**src/rtl/fetch_seq_ctrl.sv**
```systemverilog
// fetch_seq_ctrl: multi-cycle fetch-stage sequencer.
// Issues instruction-memory reads, latches the returned word into ir, holds it
// for decode, then applies the decoded next-PC selection in a one-cycle
// pc_we window. A fetch that waits too long for imem_ack stops the sequencer
// with a sticky fetch_err.
//
// Ports:
//   clk, rst          clock and asynchronous active-high reset
//   imem_req          instruction read request (out)
//   imem_ack          read data valid this cycle (in)
//   imem_rdata        instruction word (in)
//   ir                latched instruction (out)
//   instr_valid       one-cycle pulse, ir is new and decode inputs are sampled (out)
//   dec_pc_src        next-PC selection decoded from ir (in)
//   dec_halt          ir is a halt/syscall (in)
//   stall             hazard/busy, blocks the PC update (in)
//   pc_src            registered selection to the PC register (out)
//   pc_we             PC register write enable, one cycle per instruction (out)
//   halted            sequencer has stopped (out)
//   fetch_err         fetch timed out, sticky until reset (out)
//   cnt_instr         retired instruction count (out, FETCH_SEQ_PERF_EN only)
//   cnt_stall         stall cycle count (out, FETCH_SEQ_PERF_EN only)
//
// Optional feature macro: FETCH_SEQ_PERF_EN adds the performance counters.
// Every output is a flop; next values are decoded from the next state so the
// outputs change on entry to a state and never follow an input combinationally.

`ifndef PC_SRC_NEXT
`define PC_SRC_NEXT 2'd0
`endif
`ifndef PC_SRC_REGF
`define PC_SRC_REGF 2'd1
`endif
`ifndef PC_SRC_JUMP
`define PC_SRC_JUMP 2'd2
`endif
`ifndef PC_SRC_BRCH
`define PC_SRC_BRCH 2'd3
`endif

module fetch_seq_ctrl #(
   parameter int unsigned W_CPU    = 32,
   parameter int unsigned W_PC_SRC = 2,
   parameter int unsigned TIMEOUT  = 16
) (
   input  logic                clk,
   input  logic                rst,
   output logic                imem_req,
   input  logic                imem_ack,
   input  logic [W_CPU-1:0]    imem_rdata,
   output logic [W_CPU-1:0]    ir,
   output logic                instr_valid,
   input  logic [W_PC_SRC-1:0] dec_pc_src,
   input  logic                dec_halt,
   input  logic                stall,
   output logic [W_PC_SRC-1:0] pc_src,
   output logic                pc_we,
   output logic                halted,
   output logic                fetch_err
`ifdef FETCH_SEQ_PERF_EN
   ,
   output logic [31:0]         cnt_instr,
   output logic [31:0]         cnt_stall
`endif
);

   localparam int unsigned W_WAIT = 8;

   typedef enum logic [2:0] {
      S_IDLE,
      S_FETCH,
      S_DECODE,
      S_STALL,
      S_UPDATE,
      S_HALT
   } state_t;

   state_t              state;
   state_t              state_nxt;
   logic [W_WAIT-1:0]   wait_cnt;
   logic [W_WAIT-1:0]   wait_nxt;
   logic [W_CPU-1:0]    ir_nxt;
   logic [W_PC_SRC-1:0] pc_src_nxt;
   logic [W_PC_SRC-1:0] src_legal;
   logic                fetch_err_nxt;
   logic                imem_req_nxt;
   logic                instr_valid_nxt;
   logic                pc_we_nxt;
   logic                halted_nxt;
   logic                wait_expired;

   // Unencoded selections fall back to the sequential next PC.
   always_comb begin
      src_legal = W_PC_SRC'(`PC_SRC_NEXT);
      case (dec_pc_src)
         W_PC_SRC'(`PC_SRC_NEXT),
         W_PC_SRC'(`PC_SRC_REGF),
         W_PC_SRC'(`PC_SRC_JUMP),
         W_PC_SRC'(`PC_SRC_BRCH): src_legal = dec_pc_src;
         default:                 src_legal = W_PC_SRC'(`PC_SRC_NEXT);
      endcase
   end

   // This FETCH cycle is the TIMEOUT-th one without an ack.
   assign wait_expired = ((9'(wait_cnt) + 9'd1) == 9'(TIMEOUT));

   // State register plus the registered outputs and datapath holding regs.
   always_ff @(posedge clk or posedge rst) begin
      if (rst) begin
         state       <= S_IDLE;
         wait_cnt    <= '0;
         ir          <= '0;
         pc_src      <= W_PC_SRC'(`PC_SRC_NEXT);
         fetch_err   <= 1'b0;
         imem_req    <= 1'b0;
         instr_valid <= 1'b0;
         pc_we       <= 1'b0;
         halted      <= 1'b0;
      end else begin
         state       <= state_nxt;
         wait_cnt    <= wait_nxt;
         ir          <= ir_nxt;
         pc_src      <= pc_src_nxt;
         fetch_err   <= fetch_err_nxt;
         imem_req    <= imem_req_nxt;
         instr_valid <= instr_valid_nxt;
         pc_we       <= pc_we_nxt;
         halted      <= halted_nxt;
      end
   end

   // Next-state logic; halt wins over stall in DECODE.
   always_comb begin
      state_nxt = state;
      case (state)
         S_IDLE:   state_nxt = S_FETCH;
         S_FETCH: begin
            if (imem_ack)          state_nxt = S_DECODE;
            else if (wait_expired) state_nxt = S_HALT;
         end
         S_DECODE: begin
            if (dec_halt)   state_nxt = S_HALT;
            else if (stall) state_nxt = S_STALL;
            else            state_nxt = S_UPDATE;
         end
         S_STALL:  if (!stall) state_nxt = S_UPDATE;
         S_UPDATE: state_nxt = S_FETCH;
         S_HALT:   state_nxt = S_HALT;
         default:  state_nxt = S_IDLE;
      endcase
   end

   // Next values of the registered outputs and holding registers.
   always_comb begin
      wait_nxt        = wait_cnt;
      ir_nxt          = ir;
      pc_src_nxt      = pc_src;
      fetch_err_nxt   = fetch_err;
      imem_req_nxt    = (state_nxt == S_FETCH);
      instr_valid_nxt = (state_nxt == S_DECODE);
      pc_we_nxt       = (state_nxt == S_UPDATE);
      halted_nxt      = (state_nxt == S_HALT);
      case (state)
         S_FETCH: begin
            if (imem_ack) begin
               ir_nxt = imem_rdata;
            end else begin
               wait_nxt = wait_cnt + W_WAIT'(1);
               if (wait_expired) fetch_err_nxt = 1'b1;
            end
         end
         S_DECODE: if (!dec_halt) pc_src_nxt = src_legal;
         S_UPDATE: wait_nxt = '0;
         default:  ;
      endcase
   end

`ifdef FETCH_SEQ_PERF_EN
   // Free-running performance counters, wrapping modulo 2^32.
   always_ff @(posedge clk or posedge rst) begin
      if (rst) begin
         cnt_instr <= '0;
         cnt_stall <= '0;
      end else begin
         cnt_instr <= cnt_instr + 32'(pc_we);
         cnt_stall <= cnt_stall + 32'(state == S_STALL);
      end
   end
`endif

endmodule
```
**config.mk**
```make
export PLATFORM = ihp-sg13g2
export DESIGN_NAME = fetch_seq_ctrl
export DESIGN_NICKNAME = d
export VERILOG_FILES = /design/src/rtl/fetch_seq_ctrl.sv
export SDC_FILE = /design/constraint.sdc
export NUM_CORES = 1
export LEC_CHECK = 0
export BUFFER_PORTS_ARGS = -buffer_cell sg13g2_buf_4
export CORE_MARGIN = 18
export CORE_UTILIZATION = 46
export CTS_CLUSTER_DIAMETER = 200
export DETAILED_ROUTE_END_ITERATION = 8
export HOLD_SLACK_MARGIN = 0.1
export PLACE_DENSITY = 0.88
export SETUP_SLACK_MARGIN = 0.1
export SLEW_MARGIN = 30
export SYNTH_ARGS = -nofsm -noshare
export SYNTH_HDL_FRONTEND = slang
export SYNTH_SLANG_ARGS = --single-unit
```
**constraint.sdc**
```tcl
create_clock -name clk -period 1.3 [get_ports clk]
set_clock_uncertainty 0.05 [all_clocks]
set_input_delay 0.195 -clock clk [delete_from_list [all_inputs] [get_ports clk]]
set_output_delay 0.195 -clock clk [all_outputs]
set_load 0.01 [all_outputs]
```
# After elaboration in Yosys (flattened, before gate mapping)
# Cells that the tools add are included.
# W data, S select, Z words.
dict set report totals {
  input_bits 39
  register_bits 50
  output_inout_bits 39
}
dict set report classes {
  bitwise 2
  eq_ne 14
  add_sub_neg 2
  n_reduce_logical 9
  mux 9
}
# op n
set ops {}
lappend ops {{$pmux W8 S2} 1}
lappend ops {{$mux W3} 5}
lappend ops {{$pmux W3 S5} 1}
lappend ops {{$eq A3 B3 Y1 const B} 4}
lappend ops {{$add A8 B1 Y9 const B} 1}
lappend ops {{$eq A3 B2 Y1 const B} 3}
lappend ops {{$eq A9 B5 Y1 const B} 1}
lappend ops {{$add A8 B1 Y8 const B} 1}
lappend ops {{$mux W8} 1}
lappend ops {{$eq A3 B1 Y1 const B} 2}
lappend ops {{$reduce_and A2 Y1} 3}
lappend ops {{$eq A2 B2 Y1 const B} 2}
lappend ops {{$reduce_or A4 Y1} 1}
lappend ops {{$logic_not A3 Y1} 1}
lappend ops {{$reduce_and A3 Y1} 1}
lappend ops {{$eq A2 B1 Y1 const B} 1}
lappend ops {{$logic_not A2 Y1} 1}
lappend ops {{$mux W2} 1}
lappend ops {{$ne A2 B2 Y1 const B} 1}
lappend ops {{$not A1 Y1} 2}
lappend ops {{$reduce_bool A2 Y1} 1}
lappend ops {{$reduce_or A2 Y1} 1}

# Logic depth before layout (Yosys ltp)
# Gate-level depths: netlist of run 1.
dict set report logic_depth {
  ltp_word 6
  mapped_depth 6
}

# Worst setup path after synthesis of run 1
# Ideal clock, no wire load.
dict set report synth_timing {
  kind {reg2reg}
  from {register state[2]}
  to {register ir[0]}
  required_ns 1.128
  n_path_buf 2
  t_arrival_ns 0.824
  slack_ns 0.304
  setup_time_ns 0.122
  stages_incl_launch_ff 6
  path_cell_list {dfrbpq_1 > buf_8 > nand2b_2 > nor2_2 > buf_8 > mux2_1}
}
dict set report synth_via {
  elab_chain_len 2
}
# element line_no
set synth_lines {}
lappend synth_lines {{start: declaration} 78} ;# state_t state;
lappend synth_lines {{start signal: assignment} 120} ;# state <= state_nxt;
lappend synth_lines {{$eq A3 B1 Y1} 163} ;# case (state)
lappend synth_lines {{$reduce_and A2 Y1 (no source line)} n/a}
lappend synth_lines {{end signal: assignment} 122} ;# ir <= ir_nxt;
lappend synth_lines {{end: declaration} 51} ;# output logic [W_CPU-1:0] ir,
# No other way between the ends.
# A chain may end at the register's enable or synchronous reset.

# Worst setup path in the final report of run 1
dict set report layout_timing {
  from {register wait_cnt[0]}
  to {register wait_cnt[5]}
}
dict set report layout_via {
  elab_chain_len 3
}
# element line_no
set layout_lines {}
lappend layout_lines {{start: declaration} 80} ;# logic [W_WAIT-1:0] wait_cnt;
lappend layout_lines {{start signal: assignment} 121} ;# wait_cnt <= wait_nxt;
lappend layout_lines {{$add A8 B1 Y8} 168} ;# wait_nxt = wait_cnt + W_WAIT'(1);
lappend layout_lines {{$mux W8} 165} ;# if (imem_ack) begin
lappend layout_lines {{$pmux W8 S2} 163}
# No other way between the ends. The select of a mux whose other input is x is not followed.

==> metrics.md, run 1 <==
| Metric | Value |
|---|---|
| Status | finished clean |
| First-pass GRT wire length | 12300 um |
| Worst setup startpoint | wait_cnt[0] |
| Syn Std Cell Area | 3960 sq um |
| Type of the most critical hold path | in2reg |
| Rows | 24 |
| Drt total wl | 8680 um |
| Leak | 222 nW |
| Final worst setup slack | 195 ps |
| Worst-path clk slew | 50 ps |
| GRT Util Overall | 6.96% |
| DIE AREA | 16600 sq um |
| GRT overflow | 0 |
| Crit end category | flip-flop |
| Synth Flop Type | dfrbpq_1 |
| CP Max Fanout | 7 |
| WP data required | 1370 ps |
| VDD IR max | 0.00735 V |
| Post-synthesis cell count | 172 |
| Power Density | 1060 nW/um^2 |
| Psw | 1.51 mW |
| Placement Cell Area | 5150 sq um |
| Global placer's final weighted congestion | 0.510 |
| Total power | 6.20 mW |
| Yosys warns | 1 |
| Largest net degree at the start of global routing | 9 |
| Core area | 8360 sq um |
| # H-tree levels | 3 |
| Clock sink total | 50 |
| Logic pwr share | 34.7% |
| Worst EP arrival | 1170 ps |
| Initial core utilization | 47.4% |
| CTS root buf | buf_4 |
| Net count after synthesis | 211 |
| DP Wirelength | 6330 um |
| Vias in the first global route | 1752 |
| Seq/Total Area, Yosys | 61.8% |
| Period utilization | 85.0% |
| CTS Buf Count | 9 |
| Later-pin clock latency in the skew report | 230 ps |
| TNS Setup | 0 ps |
| Register share of total power | 55.5% |
| Minimum clock period | 1100 ps |
| Setup crit end | wait_cnt[5] |
| Reg2reg start | wait_cnt[0] |
| Post-route cell area | 5830 sq um |
| Post-CTS sizing | 0 |
| # Taps | 0 |
| CTS tree | done |
| Clock network power share | 9.8% |
| Share of layout cells above drive strength 1 | 32.6% |
| Setup crit start kind | flip-flop |
| Max Slew Vio Count | 0 |
| RSZ-0062 raised after global routing | false |
| Die height | 129 um |
| Via count | 1711 |
| ANT nets after route | 0 |
| Initial antenna violation count | 0 |
| Drt wl/cell | 28.3 um |
| Worst-Margin Slew | 285 ps |
| R2R Path End | wait_cnt[5] |
| Final Hold Viols | 0 |
| Synthesized area per cell | 23.0 sq um |
| MaxCap Viol Count | 0 |
| Post-Layout Cell Count | 307 |
| Residual DRC count | 0 |
| Max Clk Rate | 905 MHz |
| Switching Fraction | 24.4% |
| Antenna Cells | 0 |
| Cell-internal power | 4.68 mW |
| Fillers | 331 |
| Max_slew headroom | 88.6% |
| Vias/cell | 5.57 |
| Synth Register Bits | 50 |
| DR iter-0 viols | 119 |
| FF-to-FF setup slack | 200 ps |
| Dpl cells | 261 |
| Global-route Metal3 utilization | 10.9% |
| DRT Pass-1 Iters | 4 |
| Max-fanout violation count | 0 |
| Final setup violation count | 0 |
| Area Overhead vs Synth | 47.1% |
| I/O Pins | 78 |
| Die width | 129 um |
| Global routing usage on Metal4 | 0% |
| FF-to-FF path depth | 4 |
| PortBufs | 77 |
| Metal2 Resource Use GR | 17.7% |
| Worst slack, placed | 188 ps |
| Clock Tree Buf Depth | 2 |
| Yosys cell types | 27 |
| GR peak layer | Metal2 |
| Nets | 342 |
| Kind of critical path | reg2reg |
## area by class of cell
cell class	count	area, sq um	share of cell area [%]
repair buffers	128	1830	31.4
flip-flops and latches	50	2450	42.0
clock inverters	6	32.7	0.560
inverters	6	34.5	0.591
multi-input cells	108	1350	23.2
clock buffers	9	131	2.24
## cells in the final DEF (no fill, tap or decap)
| cell | count |
|---|---|
| nor2_1 | 7 |
| a22oi_1 | 4 |
| nor2b_1 | 3 |
| nor3_1 | 3 |
| or3_1 | 1 |
| nand3b_1 | 5 |
| mux2_1 | 35 |
| inv_1 | 11 |
| nor4_1 | 2 |
| nor2_2 | 1 |
| buf_1 | 13 |
| o21ai_1 | 8 |
| dlygate4sd3_1 | 30 |
| buf_2 | 4 |
| buf_8 | 4 |
| nor3_2 | 2 |
| a221oi_1 | 1 |
| buf_4 | 86 |
| nand2b_2 | 1 |
| or2_1 | 3 |
| a21o_1 | 2 |
| inv_2 | 1 |
| a21oi_1 | 5 |
| nor4_2 | 1 |
| dfrbpq_1 | 50 |
| nand3_1 | 6 |
| nand2_1 | 9 |
| nand2b_1 | 5 |
| and2_1 | 2 |
| nand4_1 | 2 |
## metrics by stage
stage | hold WS (ps) | utilization, %
floorplan | 241 | -
global placement | 230 | 61.7
detailed placement | 230 | 61.7
CTS | 100 | 66.9
global route | 102 | 69.7
finish | 115 | 69.7
## state kept, by name (all words and copies together), names as in the netlist
signal and cells:
halted 1, state 3, imem_req 1, wait_cnt 8
instr_valid 1, ir 32, fetch_err 1, pc_we 1
pc_src 2
## what timing repair did
| item | CTS | global route |
|---|---|---|
| endpoints found under the hold margin | 17 | 13 |
| endpoints found under the setup margin | 0 | 5 |
| hold buffers | 17 | 13 |
| setup buffers | 0 | 1 |
## power groups by stage
stage                     Clock [mW]  Sequential [mW]  Combinational, mW
after CTS                      0.624             3.44               2.10
after detailed placement           0             3.46               2.06
final                          0.608             3.44               2.15
after global placement             0             3.43               2.01
after global routing           0.687             3.50               2.32
after floorplan                    0             3.48               1.00
## critical path, stage by stage, from the launching register on
cell and delay, ps:
dfrbpq_1 250, nand2_1 180, nor4_1 190, mux2_1 200, a21o_1 100
## synth_stat cells, types with 2 or more instances
cell	instances	area (sq um)
dfrbpq_1	50	2450
mux2_1	35	635
nand2_1	9	65.3
o21ai_1	8	72.6
nor2_1	7	50.8
inv_1	6	32.7
nand3_1	6	54.4
a21oi_1	5	45.4
nand2b_1	5	45.4
nand3b_1	5	63.5
a22oi_1	4	43.4
buf_8	4	94.3
buf_1	3	21.8
nor2b_1	3	27.2
nor3_1	3	27.2
or2_1	3	27.2
a21o_1	2	25.4
and2_1	2	18.1
nand4_1	2	21.8
nor3_2	2	32.7
nor4_1	2	21.8
## cell families after synthesis
| group | synth area share [%] |
|---|---|
| DFF | 61.8 |
| buffers and inverters | 4.12 |
| and+or+nand+nor | 13.0 |
| AOI/OAI and AO/OA | 5.08 |
| muxes | 16.0 |
## per-layer routing
layer / vias up / routed length (um)
Metal5: - / 0
Metal4: 0 / 122
Metal3: 24 / 3890
Metal2: 769 / 4670
Metal1: 918 / -
## worst min path at each step
stage                         from         to  cells after the start
floorplan                fetch_err  fetch_err                      1
global placement         fetch_err  fetch_err                      1
detailed placement       fetch_err  fetch_err                      1
CTS                 imem_rdata[11]     ir[11]                      2
global route        imem_rdata[23]     ir[23]                      2
finish              imem_rdata[19]     ir[19]                      2
(Power assumes the default switching activity.)
==> inputs of run 2 (changes only) <==
==> constraint.sdc (replaced) <==
create_clock -name clk -period 0.9 [get_ports clk]
set_clock_uncertainty 0.05 [all_clocks]
set_input_delay 0.135 -clock clk [delete_from_list [all_inputs] [get_ports clk]]
set_output_delay 0.135 -clock clk [all_outputs]
set_load 0.01 [all_outputs]
==> metrics.md, run 2 (synthesis results as in run 1) <==
| Metric | Value |
|---|---|
| Status | finished with violations |
| Failing checks | negative setup slack |
| GRT overflow | 0 |
| Most frequent cells in the layout | 87 x buf_4, 43 x dfrbpq_1, 36 x dlygate4sd3_1 |
| Die width | 129 um |
| Slowest-stage cell, CP | dfrbpq_2 |
| Max stage delay on crit path | 210 ps |
| CTS root buf | buf_4 |
| Fillers | 247 |
| Type of the most critical hold path | in2async |
| Worst-Margin Slew | 264 ps |
| Global placer's final weighted congestion | 0.484 |
| Period utilization | 119% |
| Post-Layout Cell Count | 350 |
| Drt total wl | 13300 um |
| Max Slew Vio Count | 0 |
| Initial core utilization | 47.4% |
| Logic pwr share | 41.3% |
| Minimum clock period | 1070 ps |
| Delay-heaviest family, CP | buffers and inverters |
| Residual DRC count | 0 |
| Setup crit start kind | flip-flop |
| Leak | 200 nW |
| Dpl cells | 285 |
| Max-fanout violation count | 0 |
| Post-route cell area | 6540 sq um |
| FF-to-FF setup slack | -170 ps |
| ANT nets after route | 0 |
| Rows | 24 |
| MaxCap Viol Count | 0 |
| VDD IR max | 0.0184 V |
| Most common library cell in the layout ignoring fill and taps | buf_4 |
| Clock network power share | 9.2% |
| First-pass GRT wire length | 17700 um |
| Via count | 2262 |
| Share of layout cells above drive strength 1 | 38.9% |
| CTS tree | done |
| Total power | 10.2 mW |
| Antenna Cells | 0 |
| PortBufs | 77 |
| Drt wl/cell | 37.9 um |
| Clock sink total | 50 |
| Worst-path cell chain | buf_2, buf_8, buf_8, nand2b_1, o21ai_1, a22oi_1, nor2b_1 |
| Placement Cell Area | 5440 sq um |
| Initial antenna violation count | 0 |
| # Taps | 0 |
| Register share of total power | 49.4% |
| R2R Path End | halted |
| Max_slew headroom | 89.5% |
| Nets | 385 |
| GRT Util Overall | 10.2% |
| Largest Register | ir |
| Later-pin clock latency in the skew report | 240 ps |
| Crit path buffers/inverters | 3 |
| Power Density | 1560 nW/um^2 |
| Crit end category | flip-flop |
| Largest net degree at the start of global routing | 9 |
| Hold_ws | 150 ps |
| Vias in the first global route | 2219 |
| Kind of critical path | reg2reg |
| Most Frequent Cell on Critical Path | buf_8 |
| Vias/cell | 6.46 |
| CTS Buf Count | 9 |
| Core area | 8360 sq um |
| CP Max Fanout | 7 |
| Max Clk Rate | 934 MHz |
| TNS Setup | -4590 ps |
| Worst-path clk slew | 60 ps |
| Final worst setup slack | -171 ps |
| Largest registers | ir: 32 flops, wait_cnt: 8 flops, state: 3 flops |
| DIE AREA | 16600 sq um |
| WP data required | 970 ps |
| Reg2reg start | state[1] |
| Worst EP arrival | 1140 ps |
| Area Overhead vs Synth | 65.0% |
| Final Hold Viols | 0 |
| Final setup violation count | 47 |
| FF-to-FF path depth | 7 |
| Clock Tree Buf Depth | 2 |
| Max FFs per register | 32 |
| Cell-internal power | 7.36 mW |
| RSZ-0062 raised after global routing | true |
| Die height | 129 um |
| DR iter-0 viols | 172 |
| # H-tree levels | 3 |
| Switching Fraction | 28.1% |
| DRT Pass-1 Iters | 4 |
| DP Wirelength | 7010 um |
| I/O Pins | 78 |
| Psw | 2.87 mW |
run 2: per-layer routing:
layer | routed length, um | vias up | track usage, %
Metal1 | - | 1004 | -
Metal3 | 5350 | 155 | 14.4
Metal5 | 0 | - | 0
Metal2 | 6700 | 1103 | 27.3
Metal4 | 1230 | 0 | 0.755
run 2: area by class of cell:
type                       instances  area (sq um)  area share [%]
clock inverter                     6          32.7           0.499
multi-input combinational        108          1420            21.6
inverter                           6          39.9           0.610
clock buffer                       9           131            2.00
sequential                        50          2460            37.6
timing repair buffer             171          2460            37.6
run 2: worst max-delay path by stage:
| stage | start | endpoint | cells past startpoint |
|---|---|---|---|
| 5_1_grt | state[1] | halted | 7 |
| 4_1_cts | state[1] | ir[4] | 5 |
| 3_3_place_gp | state[2] | state[2] | 5 |
| 2_1_floorplan | state[2] | ir[0] | 5 |
| 6_report | state[1] | halted | 7 |
| 3_5_place_dp | state[0] | ir[12] | 5 |
run 2: worst min-delay path: stages:
cell   delay (ps)
buf_4          60
inv_4          40
buf_8          90
run 2: through the flow:
stage | utilization, % | worst slack (ps)
3_3_place_gp | 65.1 | -47.5
6_report | 78.2 | -171
2_1_floorplan | - | -96.0
4_1_cts | 76.2 | -75.8
5_1_grt | 78.2 | -220
3_5_place_dp | 65.1 | -75.3
run 2: power groups by stage:
stage                     clock network, mW  registers, mW  logic, mW
after floorplan                           0           5.05       1.46
after global placement                    0           4.93       3.20
after detailed placement                  0           4.97       3.33
after CTS                             0.891           4.96       3.69
after global routing                   1.01           5.13       4.46
final                                 0.944           5.06       4.23
run 2: timing repair:
action,CTS,global route
pin swaps,15,16
setup buffers,7,7
resized for setup,21,18
setup endpoints to repair,49,51
hold endpoints to repair,38,0
hold buffers,36,0
==> inputs of run 3 (changes only) <==
--- a/config.mk
+++ b/config.mk
@@ -5,7 +5,7 @@
 export SDC_FILE = /design/constraint.sdc
 export NUM_CORES = 1
 export LEC_CHECK = 0
-export BUFFER_PORTS_ARGS = -buffer_cell sg13g2_buf_4
+export BUFFER_PORTS_ARGS = -buffer_cell sg13g2_buf_2
 export CORE_MARGIN = 18
 export CORE_UTILIZATION = 46
 export CTS_CLUSTER_DIAMETER = 200
==> metrics.md, run 3 (synthesis results as in run 1) <==
| Metric | Value |
|---|---|
| Share of layout cells above drive strength 1 | 41.1% |
| Rows | 24 |
| CTS Buf Count | 9 |
| Slowest-stage cell, CP | dfrbpq_2 |
| Worst-path clk slew | 60 ps |
| Post-Layout Cell Count | 350 |
| Post-route cell area | 6110 sq um |
| Dpl cells | 283 |
| Period utilization | 113% |
| Clock Tree Buf Depth | 2 |
| Setup crit end | pc_we |
| Most frequent cells in the layout | 93 x buf_2, 42 x dfrbpq_1, 37 x dlygate4sd3_1 |
| Later-pin clock latency in the skew report | 240 ps |
| Final Hold Viols | 0 |
| Clock sink total | 50 |
| First-pass GRT wire length | 16200 um |
| Minimum clock period | 1020 ps |
| WP data required | 970 ps |
| Largest net degree at the start of global routing | 9 |
| FF-to-FF setup slack | -120 ps |
| CP Max Fanout | 3 |
| Nets | 384 |
| DP Wirelength | 6330 um |
| GRT overflow | 0 |
| Global placer's final weighted congestion | 0.467 |
| Residual DRC count | 0 |
| DR iter-0 viols | 189 |
| Die width | 129 um |
| Via count | 2267 |
| Core area | 8360 sq um |
| Type of the most critical hold path | in2async |
| Worst-path cell chain | nand2_2, buf_2, nor3_2, a221oi_1, buf_2, nor2_1 |
| Final setup violation count | 48 |
| Max Clk Rate | 981 MHz |
| Most Frequent Cell on Critical Path | buf_2 |
| Worst EP arrival | 1090 ps |
| Worst-Margin Slew | 222 ps |
| CTS root buf | buf_4 |
| Setup crit start kind | flip-flop |
| CTS tree | done |
| Status | finished with violations |
| GRT Util Overall | 9.21% |
| Failing checks | negative setup slack |
| Max FFs per register | 32 |
| Final worst setup slack | -120 ps |
| PortBufs | 77 |
| # H-tree levels | 3 |
| Initial core utilization | 47.4% |
| Max stage delay on crit path | 210 ps |
| Max Slew Vio Count | 0 |
| Worst setup startpoint | wait_cnt[1] |
| Area Overhead vs Synth | 54.2% |
| ANT nets after route | 0 |
| Drt total wl | 12800 um |
| Max-fanout violation count | 0 |
| I/O Pins | 78 |
| DIE AREA | 16600 sq um |
| Initial antenna violation count | 0 |
| Vias/cell | 6.48 |
| Kind of critical path | reg2reg |
| Power Density | 1580 nW/um^2 |
| Hold_ws | 161 ps |
| Largest registers | ir: 32 flops, wait_cnt: 8 flops, state: 3 flops |
| Die height | 129 um |
| Reg2reg start | wait_cnt[1] |
| MaxCap Viol Count | 0 |
| Total power | 9.65 mW |
| Placement Cell Area | 4920 sq um |
| Max_slew headroom | 91.1% |
| # Taps | 0 |
| Vias in the first global route | 2109 |
| Crit end category | flip-flop |
| Most common library cell in the layout ignoring fill and taps | buf_2 |
| FF-to-FF path depth | 6 |
| Antenna Cells | 0 |
| DRT Pass-1 Iters | 4 |
| RSZ-0062 raised after global routing | true |
| Drt wl/cell | 36.6 um |
| VDD IR max | 0.0168 V |
| Leak | 213 nW |
| Largest Register | ir |
| R2R Path End | pc_we |
## run 3: cell count changes in the layout (fill, tap and decap cells not counted), sizes merged
cell,delta
buf,-1
dlygate4sd3,+1
## run 3: how the worst min path moves through the flow
stage,slack [ps],cells after the start,end,start
after floorplan,190,2,state[1],stall
after global placement,220,1,fetch_err,fetch_err
after detailed placement,230,1,fetch_err,fetch_err
after CTS,110,4,imem_req,dec_halt
after global routing,150,3,ir[0],rst
final,160,3,ir[11],rst
## run 3: report_power, final
| group | internal [mW] | switching, mW | total, mW |
|---|---|---|---|
| logic | 2.02 | 1.66 | 3.67 |
| clock network | 0.403 | 0.571 | 0.975 |
| registers | 4.50 | 0.499 | 5.00 |
| total | 6.92 | 2.73 | 9.65 |
## run 3: metrics by stage
step	setup TNS, ps	utilization (%)	setup slack (ps)
2_1_floorplan	-2810	-	-96.0
3_3_place_gp	-2300	58.9	-98.4
3_5_place_dp	-3800	58.9	-112
4_1_cts	-1930	71.1	-66.2
5_1_grt	-5410	73.1	-180
6_report	-3650	73.1	-120
## run 3: critical path: cells and delay by family (launching register included)
| family | cells | cell delay, ps |
|---|---|---|
| buffers and inverters | 2 | 220 |
| and+or+nand+nor | 3 | 270 |
| AOI/OAI and AO/OA | 1 | 140 |
| DFF | 1 | 210 |
## run 3: area by class of cell
class / instances / area, sq um
clock inverter: 6 / 32.7
multi-input combinational: 108 / 1420
inverter: 6 / 39.9
sequential: 50 / 2460
clock buffer: 10 / 138
fill: 287 / 2250
timing repair buffer: 170 / 2020
## run 3: what timing repair did
| action | in CTS | in global routing |
|---|---|---|
| hold endpoints to repair | 37 | 0 |
| gates resized for setup | 30 | 17 |
| setup buffers | 7 | 7 |
| cloned | 0 | 0 |
| pin swaps | 13 | 18 |
| setup endpoints to repair | 50 | 50 |
| hold buffers | 37 | 0 |
## run 3: per-layer routing
| metal | vias to the layer above | wire length [um] | track usage [%] |
|---|---|---|---|
| Metal1 | 998 | - | - |
| Metal2 | 1095 | 6620 | 25.3 |
| Metal3 | 174 | 5110 | 12.3 |
| Metal4 | 0 | 1090 | 0.958 |
| Metal5 | - | 0 | 0 |
